File: config.mk
export PLATFORM = asap7
export DESIGN_NAME = rf_writeback_unit
export DESIGN_NICKNAME = d
export VERILOG_FILES = /design/src/rtl/rf_writeback_unit.sv
export SDC_FILE = /design/constraint.sdc
export NUM_CORES = 1
export LEC_CHECK = 0
export ABC_CLOCK_PERIOD_IN_PS = 1060
export BUFFER_PORTS_ARGS = -buffer_cell BUFx4_ASAP7_75t_R
export CORE_MARGIN = 2
export CORE_UTILIZATION = 40
export CORNER = WC
export DETAILED_ROUTE_END_ITERATION = 8
export SETUP_SLACK_MARGIN = 30.0
export SYNTH_ARGS = -nofsm -noshare
export SYNTH_HDL_FRONTEND = slang
export SYNTH_SLANG_ARGS = --single-unit
File: constraint.sdc
# times in ps, capacitances in fF
create_clock -name clk -period 1060 [get_ports clk]
set_input_delay 106 -clock clk [delete_from_list [all_inputs] [get_ports clk]]
set_output_delay 106 -clock clk [all_outputs]
set_load 2 [all_outputs]
File: src/rtl/rf_writeback_unit.sv
// Register-file writeback initiator: in-order result FIFO from load/ALU producers,
// one registered write per cycle, plus a pending-register scoreboard for RAW stalls.
module rf_writeback_unit #(
    parameter int unsigned XLEN   = 64,
    parameter int unsigned REG_AW = 5,
    parameter int unsigned DEPTH  = 4
) (
    input  logic                       clk,
    input  logic                       rst_n,
    input  logic                       alu_valid,
    output logic                       alu_ready,
    input  logic [REG_AW-1:0]          alu_rd,
    input  logic [XLEN-1:0]            alu_data,
    input  logic                       mem_valid,
    output logic                       mem_ready,
    input  logic [REG_AW-1:0]          mem_rd,
    input  logic [XLEN-1:0]            mem_data,
    input  logic                       issue_reserve,
    input  logic [REG_AW-1:0]          issue_rd,
    input  logic [REG_AW-1:0]          query_rs1,
    input  logic [REG_AW-1:0]          query_rs2,
    output logic                       rs1_busy,
    output logic                       rs2_busy,
    output logic                       rf_write_enable,
    output logic [REG_AW-1:0]          rf_rd,
    output logic [XLEN-1:0]            rf_write_data,
    output logic [$clog2(DEPTH):0]     fifo_count,
    output logic                       idle,
    output logic                       err
);
    localparam int unsigned PW   = $clog2(DEPTH);
    localparam int unsigned CW   = PW + 1;
    localparam int unsigned NREG = 1 << REG_AW;

    logic [REG_AW-1:0] fifo_rd_q   [DEPTH];
    logic [XLEN-1:0]   fifo_data_q [DEPTH];
    logic [PW-1:0]     wptr_q, rptr_q;
    logic [CW-1:0]     count_q, count_d;
    logic [NREG-1:0]   pending_q, pending_d;
    logic              err_q, err_d;
    logic              rf_we_q;
    logic [REG_AW-1:0] rf_rd_q;
    logic [XLEN-1:0]   rf_data_q;

    logic              space, push_mem, push_alu, push, pop;
    logic [REG_AW-1:0] push_rd, head_rd;
    logic [XLEN-1:0]   push_data;

    always_comb begin
        // Ready is a function of the registered count only; a same-cycle pop never makes room.
        space     = count_q < CW'(DEPTH);
        mem_ready = rst_n && space;
        alu_ready = rst_n && space && !mem_valid;
        push_mem  = mem_valid && mem_ready;
        push_alu  = alu_valid && alu_ready;
        push      = push_mem || push_alu;
        push_rd   = push_mem ? mem_rd : alu_rd;
        push_data = push_mem ? mem_data : alu_data;
        pop       = count_q != '0;
        head_rd   = fifo_rd_q[rptr_q];
        count_d   = count_q + CW'(push) - CW'(pop);

        pending_d = pending_q;
        if (pop) pending_d[head_rd] = 1'b0;
        // Reservation is applied after the clear so set wins on a collision.
        if (issue_reserve && issue_rd != '0) pending_d[issue_rd] = 1'b1;
        pending_d[0] = 1'b0;

        err_d = err_q
              | (issue_reserve && issue_rd != '0 && pending_q[issue_rd])
              | (push && push_rd != '0 && !pending_q[push_rd]);
    end

    always_ff @(posedge clk or negedge rst_n) begin
        if (!rst_n) begin
            for (int i = 0; i < int'(DEPTH); i++) begin
                fifo_rd_q[i]   <= '0;
                fifo_data_q[i] <= '0;
            end
            wptr_q    <= '0;
            rptr_q    <= '0;
            count_q   <= '0;
            pending_q <= '0;
            err_q     <= 1'b0;
            rf_we_q   <= 1'b0;
            rf_rd_q   <= '0;
            rf_data_q <= '0;
        end else begin
            if (push) begin
                fifo_rd_q[wptr_q]   <= push_rd;
                fifo_data_q[wptr_q] <= push_data;
                wptr_q              <= wptr_q + PW'(1);
            end
            if (pop) begin
                rptr_q    <= rptr_q + PW'(1);
                rf_rd_q   <= head_rd;
                rf_data_q <= fifo_data_q[rptr_q];
                rf_we_q   <= head_rd != '0;
            end else begin
                rf_we_q   <= 1'b0;
            end
            count_q   <= count_d;
            pending_q <= pending_d;
            err_q     <= err_d;
        end
    end

    assign rs1_busy        = pending_q[query_rs1];
    assign rs2_busy        = pending_q[query_rs2];
    assign rf_write_enable = rf_we_q;
    assign rf_rd           = rf_rd_q;
    assign rf_write_data   = rf_data_q;
    assign fifo_count      = count_q;
    assign idle            = (count_q == '0) && !rf_we_q;
    assign err             = err_q;
endmodule

==> qor.yml, run 1 <==
slowest_stage: "DFFASRHQNx1"
wl_m3_mm: 3.636
final_cells: 3006
drt_wl_total_mm: 7.383
r2r-end: "err"
period_minus_slack_ps: 677.0
num_vias: 21850
multi_input_area_um2: 138.7
ys_types: 32
grt_max_degree: 94
dpl.cell_count: 2964
wl_m2_mm: 2.832
clock.fmax_ghz: 1.477
end_kind: "output pin"
cp_data_arrival_time_ps: 571
syn_area_per_cell_um2: 0.1389
critical_path_class: "reg -> out"
period_share_pct: 63.87
status: "completed"
regArea_um2: 145.9
synth.top_cells.by_area: "DFFASRHQNx1 (47%), NAND2x1 (13%), OA21x2 (9.5%)"
placed_area_um2: 348.0
drt_pass1_iterations: 4
slew_violations: 0
h-tree-depth: 1
clk_path_buf_depth: 3
critPathMaxFanout: 5
antenna_cells: 0
p_per_area_nw_per_um2: 5123
drtIter0Drc: 606
core_um2: 762.9
avgRoutedWirePerCell_um: 2.456
ir_worst_vdd_v: 0.002078
final_cell_mix: "NAND2x1 (445), DFFASRHQNx1 (385), TIEHIx1 (385)"
slew_headroom_pct: 13.40
cp-startpoint: "pending_q[5]"
timing.rr.start: "fifo_count[2]"
clock_latency_ps: 135
max_stage_delay_ps: 131
numPortBuffers: 236
detail-route-antenna-nets: 0
hpwl_mm: 4.914
grt_pass1_vias: 19730
ys_seq_elements: 385
num-fill-cells: 3906
yosysTopAreaCell: "DFFASRHQNx1"
ff2ff_setup_slack_ps: 418
ctsResizeCount: 0
seq_area_frac_synth_pct: 47.26
fp.dieH_um: 31.79
globalplace.congestion: 0.5718
hold_viol: 0
drive_above_1_share_pct: 33.16
synth_area_um2: 308.8
fin_skew_ps: 13.15
synthCells: 2224
fin_setup_tns_ps: 0
hp-class: "in -> async"
initial_core_util_pct: 40.48
die_w_um: 31.79
io_pins: 237
rsz0062_at_grt: "false"
wl_m4_um: 687
startpoint_type: "flip-flop"
cts_root_buf: "BUFx8"
tritoncts: "done"
placementRows: 102
grt_use_total_pct: 8.579
cts_sinks: 385
area_delta_synth_final_pct: 15.69
clkTransAtPathRegs_ps: 24
reg2reg_depth: 9
worstPathCellList: "INVx1 > OA211x2 > OR3x1 > OA211x2 > OR3x1 > AND2x2 > BUFx4"
endpoint: "rs2_busy"
dieArea_um2: 1010
fin_area_um2: 357.3
cts_buffers: 23
synth_top_cell_area_share_pct: 47.26
p_leak_nw: 3249
async_reset_ff_share_pct: 100.0
routed_via_density: 7.270
cap_violations: 0
yosys_warnings: 1
drc: 0
crit_required_ps: 954
grt_pass1_wl_mm: 11.31
worst_pin_slew_ps: 277.1
synth_flop_cell: "DFFASRHQNx1"
grt-ovfl-total: 0
finalSetupViolCount: 0
fin_nets: 2894
layout_commonest_cell: "NAND2x1"
## critical path: cells and delay by family (launching register included)
kind	cells	cell delay, ps
buffers and inverters	2	75
and+or+nand+nor	3	119
DFF	1	131
AOI/OAI and AO/OA	2	108
## timing repair
item,CTS,global route
hold buffers,3,0
hold endpoints to repair,38,0
setup buffers,0,0
## worst min path at each step
stage                        endpoint  slack, ps  depth (start not counted)
finish               fifo_data_q[123]         25                          3
global route         fifo_data_q[123]         18                          3
CTS                     fifo_count[1]         18                          3
detailed placement  rf_write_data[11]         85                          1
global placement    rf_write_data[48]         84                          1
floorplan                         err         78                          0
## cell families (layout without fill, tap and decap cells)
logic type / after synthesis / count (layout) / share of synthesized area, %
xor gates and xnor gates: 5 / 5 / 0.2597
buffers and inverters: 429 / 571 / 7.799
other: 1 / 385 / 0.01416
and+or+nand+nor: 648 / 648 / 18.52
DFF: 385 / 385 / 47.26
AOI/OAI and AO/OA: 756 / 756 / 26.15
## metrics by stage
stage	total power [mW]	hold slack, ps	setup WS (ps)	util (%)
after floorplan	1.427	77.75	551.2	-
after global placement	1.583	83.65	339.6	45.61
after detailed placement	1.592	84.62	330.2	45.61
after CTS	1.841	18.37	380.3	46.83
after global routing	1.905	18.44	362.9	46.83
final	1.830	25.01	383.0	46.83
## synth_stat cells, drive strengths merged (2+ instances only)
master / count
NAND2: 445
DFFASRHQN: 385
OA21: 286
INV: 259
OA211: 190
BUF: 170
AO21: 164
AND2: 111
AOI21: 51
AO221: 37
OR3: 31
AND3: 23
NOR2: 18
OAI21: 15
AND4: 8
OR4: 7
AO32: 5
AOI211: 4
XNOR2: 4
OR2: 2
OR5: 2
## flip-flops by register name (all words and copies together) (netlist names)
signal	flops
fifo_data_q	256
err	1
fifo_count	3
rf_write_data	64
fifo_rd_q	20
rf_write_enable	1
wptr_q	2
rptr_q	2
rf_rd	5
pending_q	31
## per-layer routing
layer | part of all wire [%] | GRT usage (%)
M2 | 38 | 20.55
M3 | 49 | 17.72
M4 | 9.3 | 2.027
M5 | 3.1 | 1.500
M6 | 0 | 0
M7 | 0 | 0
## area by class of cell
type                       instances  share of cell area, %
tie                              385                  4.714
inverter                         259                  3.183
tap                              256                  2.089
clock inverter                     6                 0.2285
multi-input combinational       1409                  38.83
clock buffer                      33                  2.306
sequential                       385                  40.85
timing repair buffer             273                  7.795
## report_power, final
part | internal [mW] | switching [mW] | leakage, nW
Combinational | 0.457 | 0.401 | 2030
Sequential | 0.594 | 0.128 | 1030
Clock | 0.129 | 0.118 | 185
Power figures use the tool's default switching activity.
==> run 2: changes to the inputs <==
--- a/config.mk
+++ b/config.mk
@@ -5,7 +5,8 @@
 export SDC_FILE = /design/constraint.sdc
 export NUM_CORES = 1
 export LEC_CHECK = 0
-export ABC_CLOCK_PERIOD_IN_PS = 1060
+export ABC_AREA = 1
+export ABC_CLOCK_PERIOD_IN_PS = 680
 export BUFFER_PORTS_ARGS = -buffer_cell BUFx4_ASAP7_75t_R
 export CORE_MARGIN = 2
 export CORE_UTILIZATION = 40
==> constraint.sdc (replaced) <==
# times in ps, capacitances in fF
create_clock -name clk -period 680 [get_ports clk]
set_input_delay 68 -clock clk [delete_from_list [all_inputs] [get_ports clk]]
set_output_delay 68 -clock clk [all_outputs]
set_load 2 [all_outputs]
==> qor.yml, run 2 <==
status: "completed"
hold_viol: 0  # unchanged
drc: 0  # unchanged
seq_area_frac_synth_pct: 45.65  # -1.6 points
synth-xor-area-share_pct: 0.2508  # -0.0088 points
drt_wl_total_mm: 7.926  # +7.4%
end_kind: "flip-flop"
rsz0062_at_grt: "false"
synth_compound_area_share_pct: 30.20  # +4.1 points
switching_share_pct: 35.93  # +0.58 points
fp.dieH_um: 32.27  # +1.5%
io_pins: 237  # unchanged
critPathMaxFanout: 80  # +75
crit_required_ps: 778  # -176 ps
hpwl_mm: 5.378  # +9.4%
cap_violations: 0  # unchanged
cts_sinks: 385  # unchanged
cp_data_arrival_time_ps: 716  # +145 ps
regArea_um2: 145.9  # unchanged
period_minus_slack_ps: 617.9
fin_setup_tns_ps: 0  # unchanged
finalSetupViolCount: 0  # unchanged
slew_violations: 0  # unchanged
clock.fmax_ghz: 1.618
grt_use_total_pct: 8.856  # +0.28 points
synth_comb_area_leader: "compound AO/OA/AOI/OAI gates"
clock_latency_ps: 137  # +2 ps
final_cell_mix: "INVx1 (408), DFFASRHQNx1 (385), TIEHIx1 (385)"
ys_seq_elements: 385  # unchanged
grt-ovfl-total: 0  # unchanged
routed_via_density: 7.216  # -0.74%
wl_m3_mm: 3.857  # +6.1%
async_reset_ff_share_pct: 100.0  # unchanged
drt_pass1_iterations: 4  # unchanged
layout_commonest_cell: "INVx1"
drtIter0Drc: 494  # -18%
fin_skew_ps: 13.44  # +0.2925 ps
grt_pass1_wl_mm: 11.88  # +5.1%
power_mw: 2.974  # +62%
path_common_cell: "OA21x2"
synthCells: 2384  # +7.2%
wl_m4_um: 713  # +3.8%
slew_headroom_pct: 10.16  # -3.2 points
grt_max_degree: 81  # -14%
wl_m2_mm: 3.096  # +9.3%
numPortBuffers: 236  # unchanged
startpoint_type: "flip-flop"
placementRows: 104  # +2.0%
crit_buf_inv: 2  # unchanged
synth_flop_cell: "DFFASRHQNx1"
yosys_warnings: 1  # unchanged
worstPathCellList: "BUFx3 > BUFx5 > OA21x2 > OA21x2 > OA21x2 > AO21x1"
p_per_area_nw_per_um2: 8042  # +57%
die_w_um: 32.27  # +1.5%
critical_path_class: "reg -> reg"
cts_root_buf: "BUFx8"
slowest_stage: "BUFx5"
synth.top_cells.by_area: "DFFASRHQNx1 (46%), OA21x2 (12%), AO21x1 (6.3%)"
synth_simple_gate_area_share_pct: 13.64  # -4.9 points
largest_reg_flops: 256  # unchanged
num-fill-cells: 4115  # +5.4%
h-tree-depth: 1  # unchanged
p_sw_mw: 1.068  # +65%
p_comb_share_pct: 51.9  # +4.9 points
globalplace.congestion: 0.5863  # +2.5%
yosysTopAreaCell: "DFFASRHQNx1"
ctsResizeCount: 0  # unchanged
clkPwrFrac_pct: 13.6  # about the same
ys_types: 34  # +6.3%
clkTransAtPathRegs_ps: 26  # +2 ps
initial_core_util_pct: 40.39  # -0.087 points
synth_top_cell_area_share_pct: 45.65  # -1.6 points
dieArea_um2: 1041  # +3.1%
synth_area_um2: 319.7  # +3.5%
synth_common_cells: "INVx1 (410), DFFASRHQNx1 (385), OA21x2 (382)"
drive_above_1_share_pct: 30.16  # -3.0 points
cts_buffers: 24  # +4.3%
synthAdderAreaFrac_pct: 0  # unchanged
max_flop_register: "fifo_data_q"
hp-class: "in -> reg"
ir_worst_vdd_v: 0.002724  # +31%
core_um2: 791.5  # +3.7%
multi_input_area_um2: 141.0  # +1.6%
critPathTopFamily: "buffers and inverters"
max_stage_delay_ps: 127  # -4 ps
syn_area_per_cell_um2: 0.1341  # -3.4%
p_leak_nw: 3490  # +7.4%
antenna_cells: 0  # unchanged
avgRoutedWirePerCell_um: 2.465  # +0.38%
num_vias: 23200  # +6.2%
tritoncts: "done"
seq_power_share_pct: 34.5  # -5.0 points
period_share_pct: 90.87
detail-route-antenna-nets: 0  # unchanged
grt_pass1_vias: 20750  # +5.1%
fin_nets: 3095  # +6.9%
clk_path_buf_depth: 3  # unchanged
synth.most_common_cell: "INVx1"
area_delta_synth_final_pct: 15.67  # about the same
worst_pin_slew_ps: 287.5  # +10.36 ps
p_int_mw: 1.902  # +61%
-- run 2: power groups by stage --
stage	logic (mW)	clock network [mW]	registers, mW
finish	1.54	0.405	1.03
global route	1.62	0.428	1.04
CTS	1.55	0.412	1.03
detailed placement	1.54	0	1.04
global placement	1.53	0	1.04
floorplan	1.27	0	1.02
-- run 2: cell families (layout without fill, tap and decap cells) --
logic type,Yosys count,in the layout
AOI/OAI and AO/OA,933,933
xor gates and xnor gates,5,5
buffers and inverters,569,755
DFF,385,385
other,1,385
and+or+nand+nor,491,491
-- run 2: final cells by class --
class                           count  area share, %
Sequential cell                   385          39.46
Clock inverter                     10         0.2957
Clock buffer                       33          2.334
Tap cell                          261          2.058
Inverter                          415          4.952
Timing Repair Buffer              297          8.224
Multi-Input combinational cell   1429          38.12
Tie cell                          385          4.554
-- run 2: worst paths after layout --
path / depth (start not counted) / slack (ps) / end / from
max in group asynchronous: 5 / 261 / fifo_data_q[93] / rst_n
worst min register to register: 1 / 95 / fifo_count[1] / fifo_count[0]
worst min-delay path: 4 / 9 / pending_q[26] / issue_rd[0]
worst max-delay path: 6 / 62 / rf_write_data[21] / rptr_q[1]
worst max register to register: 6 / 62 / rf_write_data[21] / rptr_q[1]
min in group asynchronous: 3 / 16 / rf_write_data[9] / rst_n
-- run 2: what timing repair did --
action / CTS / global route
hold buffers: 8 / 0
setup buffers: 0 / 0
hold endpoints to repair: 24 / 0
-- run 2: worst register-to-register path, stage by stage (launching register included) --
cell         delay, ps
DFFASRHQNx1        107
BUFx3              108
BUFx5              137
OA21x2             137
OA21x2              33
OA21x2              36
AO21x1              25
-- run 2: metal layers --
metal  GRT usage (%)  up-vias  part of all wire (%)
M1                 -     8400                     -
M2             21.53    13210                    39
M3             18.19     1396                    49
M4             1.712      192                   9.0
M5             1.643        0                   3.3
M6                 0        0                     0
M7                 0        -                     0
-- run 2: stage by stage --
| step | cells | util (%) | instance area, µm² | setup slack (ps) | hold WS, ps |
|---|---|---|---|---|---|
| finish | 3215 | 46.72 | 369.8 | 62.09 | 8.770 |
| detailed placement | 3164 | 45.42 | 359.5 | 69.58 | 72.91 |
| CTS | 3215 | 46.72 | 369.8 | 53.27 | 0.5932 |
| global placement | 3164 | 45.42 | 359.5 | 71.27 | 72.22 |
| global route | 3215 | 46.72 | 369.8 | 31.89 | 0.7776 |
| floorplan | 2768 | - | 336.5 | 202.0 | 39.75 |
==> run 3: changes to the inputs <==
==> constraint.sdc (replaced) <==
# times in ps, capacitances in fF
create_clock -name clk -period 680 [get_ports clk]
set_input_delay 68 -clock clk [delete_from_list [all_inputs] [get_ports clk]]
set_output_delay 68 -clock clk [all_outputs]
set_load 1 [all_outputs]
==> qor.yml, run 3 (synthesis gave the netlist of run 2 again) <==
num_vias: 22830  # -1.6%
status: "finished with violations"
cp-startpoint: "fifo_count[2]"
hold_path.startpoint: "issue_rd[4]"
num-fill-cells: 4137  # +0.53%
startpoint_type: "flip-flop"
p_per_area_nw_per_um2: 7960  # -1.0%
h-tree-depth: 1  # unchanged
critPathMaxFanout: 26  # -68%
antenna_cells: 0  # unchanged
drtIter0Drc: 503  # +1.8%
end_kind: "flip-flop"
period_minus_slack_ps: 608.8  # -9.073 ps
die_w_um: 32.27  # unchanged
cp_data_arrival_time_ps: 707  # -8 ps
slew_headroom_pct: -0.5899  # -11 points
drt_wl_total_mm: 7.837  # -1.1%
clk_path_buf_depth: 3  # unchanged
layout_commonest_cell: "INVx1"
reg2reg_depth: 9  # +3
grt_max_degree: 105  # +30%
hold_depth: 3  # -1
finalSetupViolCount: 0  # unchanged
ir_worst_vdd_v: 0.002926  # +7.4%
hpwl_mm: 5.269  # -2.0%
area_delta_synth_final_pct: 15.24
numPortBuffers: 236  # unchanged
avgRoutedWirePerCell_um: 2.445  # -0.81%
endpoint: "fifo_data_q[157]"
crit_required_ps: 779  # about the same
clkTransAtPathRegs_ps: 25  # about the same
fin_setup_tns_ps: 0  # unchanged
failed_checks: "max-slew violations"
grt_pass1_wl_mm: 11.85  # -0.24%
slew_violations: 6  # +6
grt_pass1_vias: 20840  # +0.43%
tritoncts: "done"
clock_latency_ps: 139  # +2 ps
drive_above_1_share_pct: 29.93  # -0.24 points
final_cell_mix: "INVx1 (408), DFFASRHQNx1 (385), TIEHIx1 (385)"
hold_viol: 0  # unchanged
timing.rr.start: "fifo_count[2]"
rsz0062_at_grt: "false"
cts_buffers: 23  # -4.2%
hp-class: "in -> reg"
r2r-end: "fifo_data_q[157]"
cts_root_buf: "BUFx8"
grt-ovfl-total: 0  # unchanged
drc: 0  # unchanged
fin_skew_ps: 16.09  # +2.652 ps
cts_sinks: 385  # unchanged
clock.fmax_ghz: 1.642  # +1.5%
core_um2: 791.5  # unchanged
fp.dieH_um: 32.27  # unchanged
largest_reg_flops: 256  # unchanged
p_leak_nw: 3451  # -1.1%
cts_setup_buffers: 0  # unchanged
detail-route-antenna-nets: 0  # unchanged
placementRows: 104  # unchanged
io_pins: 237  # unchanged
dieArea_um2: 1041  # unchanged
routed_via_density: 7.122  # -1.3%
grt_use_total_pct: 8.810  # -0.045 points
max_flop_register: "fifo_data_q"
ff2ff_setup_slack_ps: 71  # +9 ps
cap_violations: 0  # unchanged
worst_hold_slack_ps: 6.125  # -2.645 ps
period_share_pct: 89.54  # -1.3 points
initial_core_util_pct: 40.39  # unchanged
drt_pass1_iterations: 4  # unchanged
critical_path_class: "reg -> reg"
worst_pin_slew_ps: 321.9  # +34.41 ps
globalplace.congestion: 0.5737  # -2.1%
fin_nets: 3085  # -0.32%
run 3: how the worst min path moves through the flow:
stage	slack (ps)	endpoint
2_1_floorplan	40	err
3_3_place_gp	72	rf_write_data[5]
3_5_place_dp	71	rf_write_data[9]
4_1_cts	0.5	pending_q[26]
5_1_grt	1	err
6_report	6	pending_q[26]
run 3: final cells by class:
cell class	count	area, µm²	area share [%]
Clock buffer	32	8.194	2.224
Clock inverter	10	1.152	0.3126
Inverter	415	18.31	4.970
Multi-Input combinational cell	1429	141.0	38.27
Sequential cell	385	145.9	39.61
Tap cell	261	7.611	2.066
Tie cell	385	16.84	4.571
Timing Repair Buffer	288	29.38	7.974
run 3: per-stage QoR:
step / worst slack [ps] / area (µm²) / total power, mW / util (%) / instances
6_report: 71.16 / 368.4 / 2.933 / 46.55 / 3205
5_1_grt: 50.86 / 368.4 / 3.052 / 46.55 / 3205
4_1_cts: 50.28 / 368.4 / 2.949 / 46.54 / 3205
3_5_place_dp: 53.62 / 358.5 / 2.550 / 45.29 / 3155
3_3_place_gp: 58.39 / 358.5 / 2.540 / 45.29 / 3155
2_1_floorplan: 202.0 / 336.5 / 2.269 / - / 2768
run 3: report_power, final:
| group | internal (mW) | switching, mW | total, mW |
|---|---|---|---|
| Clock | 0.203 | 0.192 | 0.396 |
| Combinational | 0.767 | 0.741 | 1.51 |
| Sequential | 0.919 | 0.106 | 1.03 |
| Total | 1.89 | 1.04 | 2.93 |
run 3: per-layer routing:
metal | routed length, µm | global-route usage [%] | up-vias
M1 | - | - | 8380
M2 | 3089 | 21.23 | 13000
M3 | 3844 | 18.31 | 1259
M4 | 647 | 1.671 | 186
M5 | 255 | 1.597 | 0
M6 | 0 | 0 | 0
M7 | 0 | 0 | -
run 3: critical path: stages, from the launching register on:
cell	delay (ps)
DFFASRHQNx1	107
AND2x4	56
NAND2x2	44
INVx1	23
AO21x2	48
INVx2	30
OR3x4	111
BUFx5	82
NOR2x1	24
AO21x2	28
run 3: repair_timing:
action                     in CTS  in global routing
gates resized for setup         0                  1
setup endpoints to repair       0                 24
hold endpoints to repair       19                  0
hold buffers                    8                  0
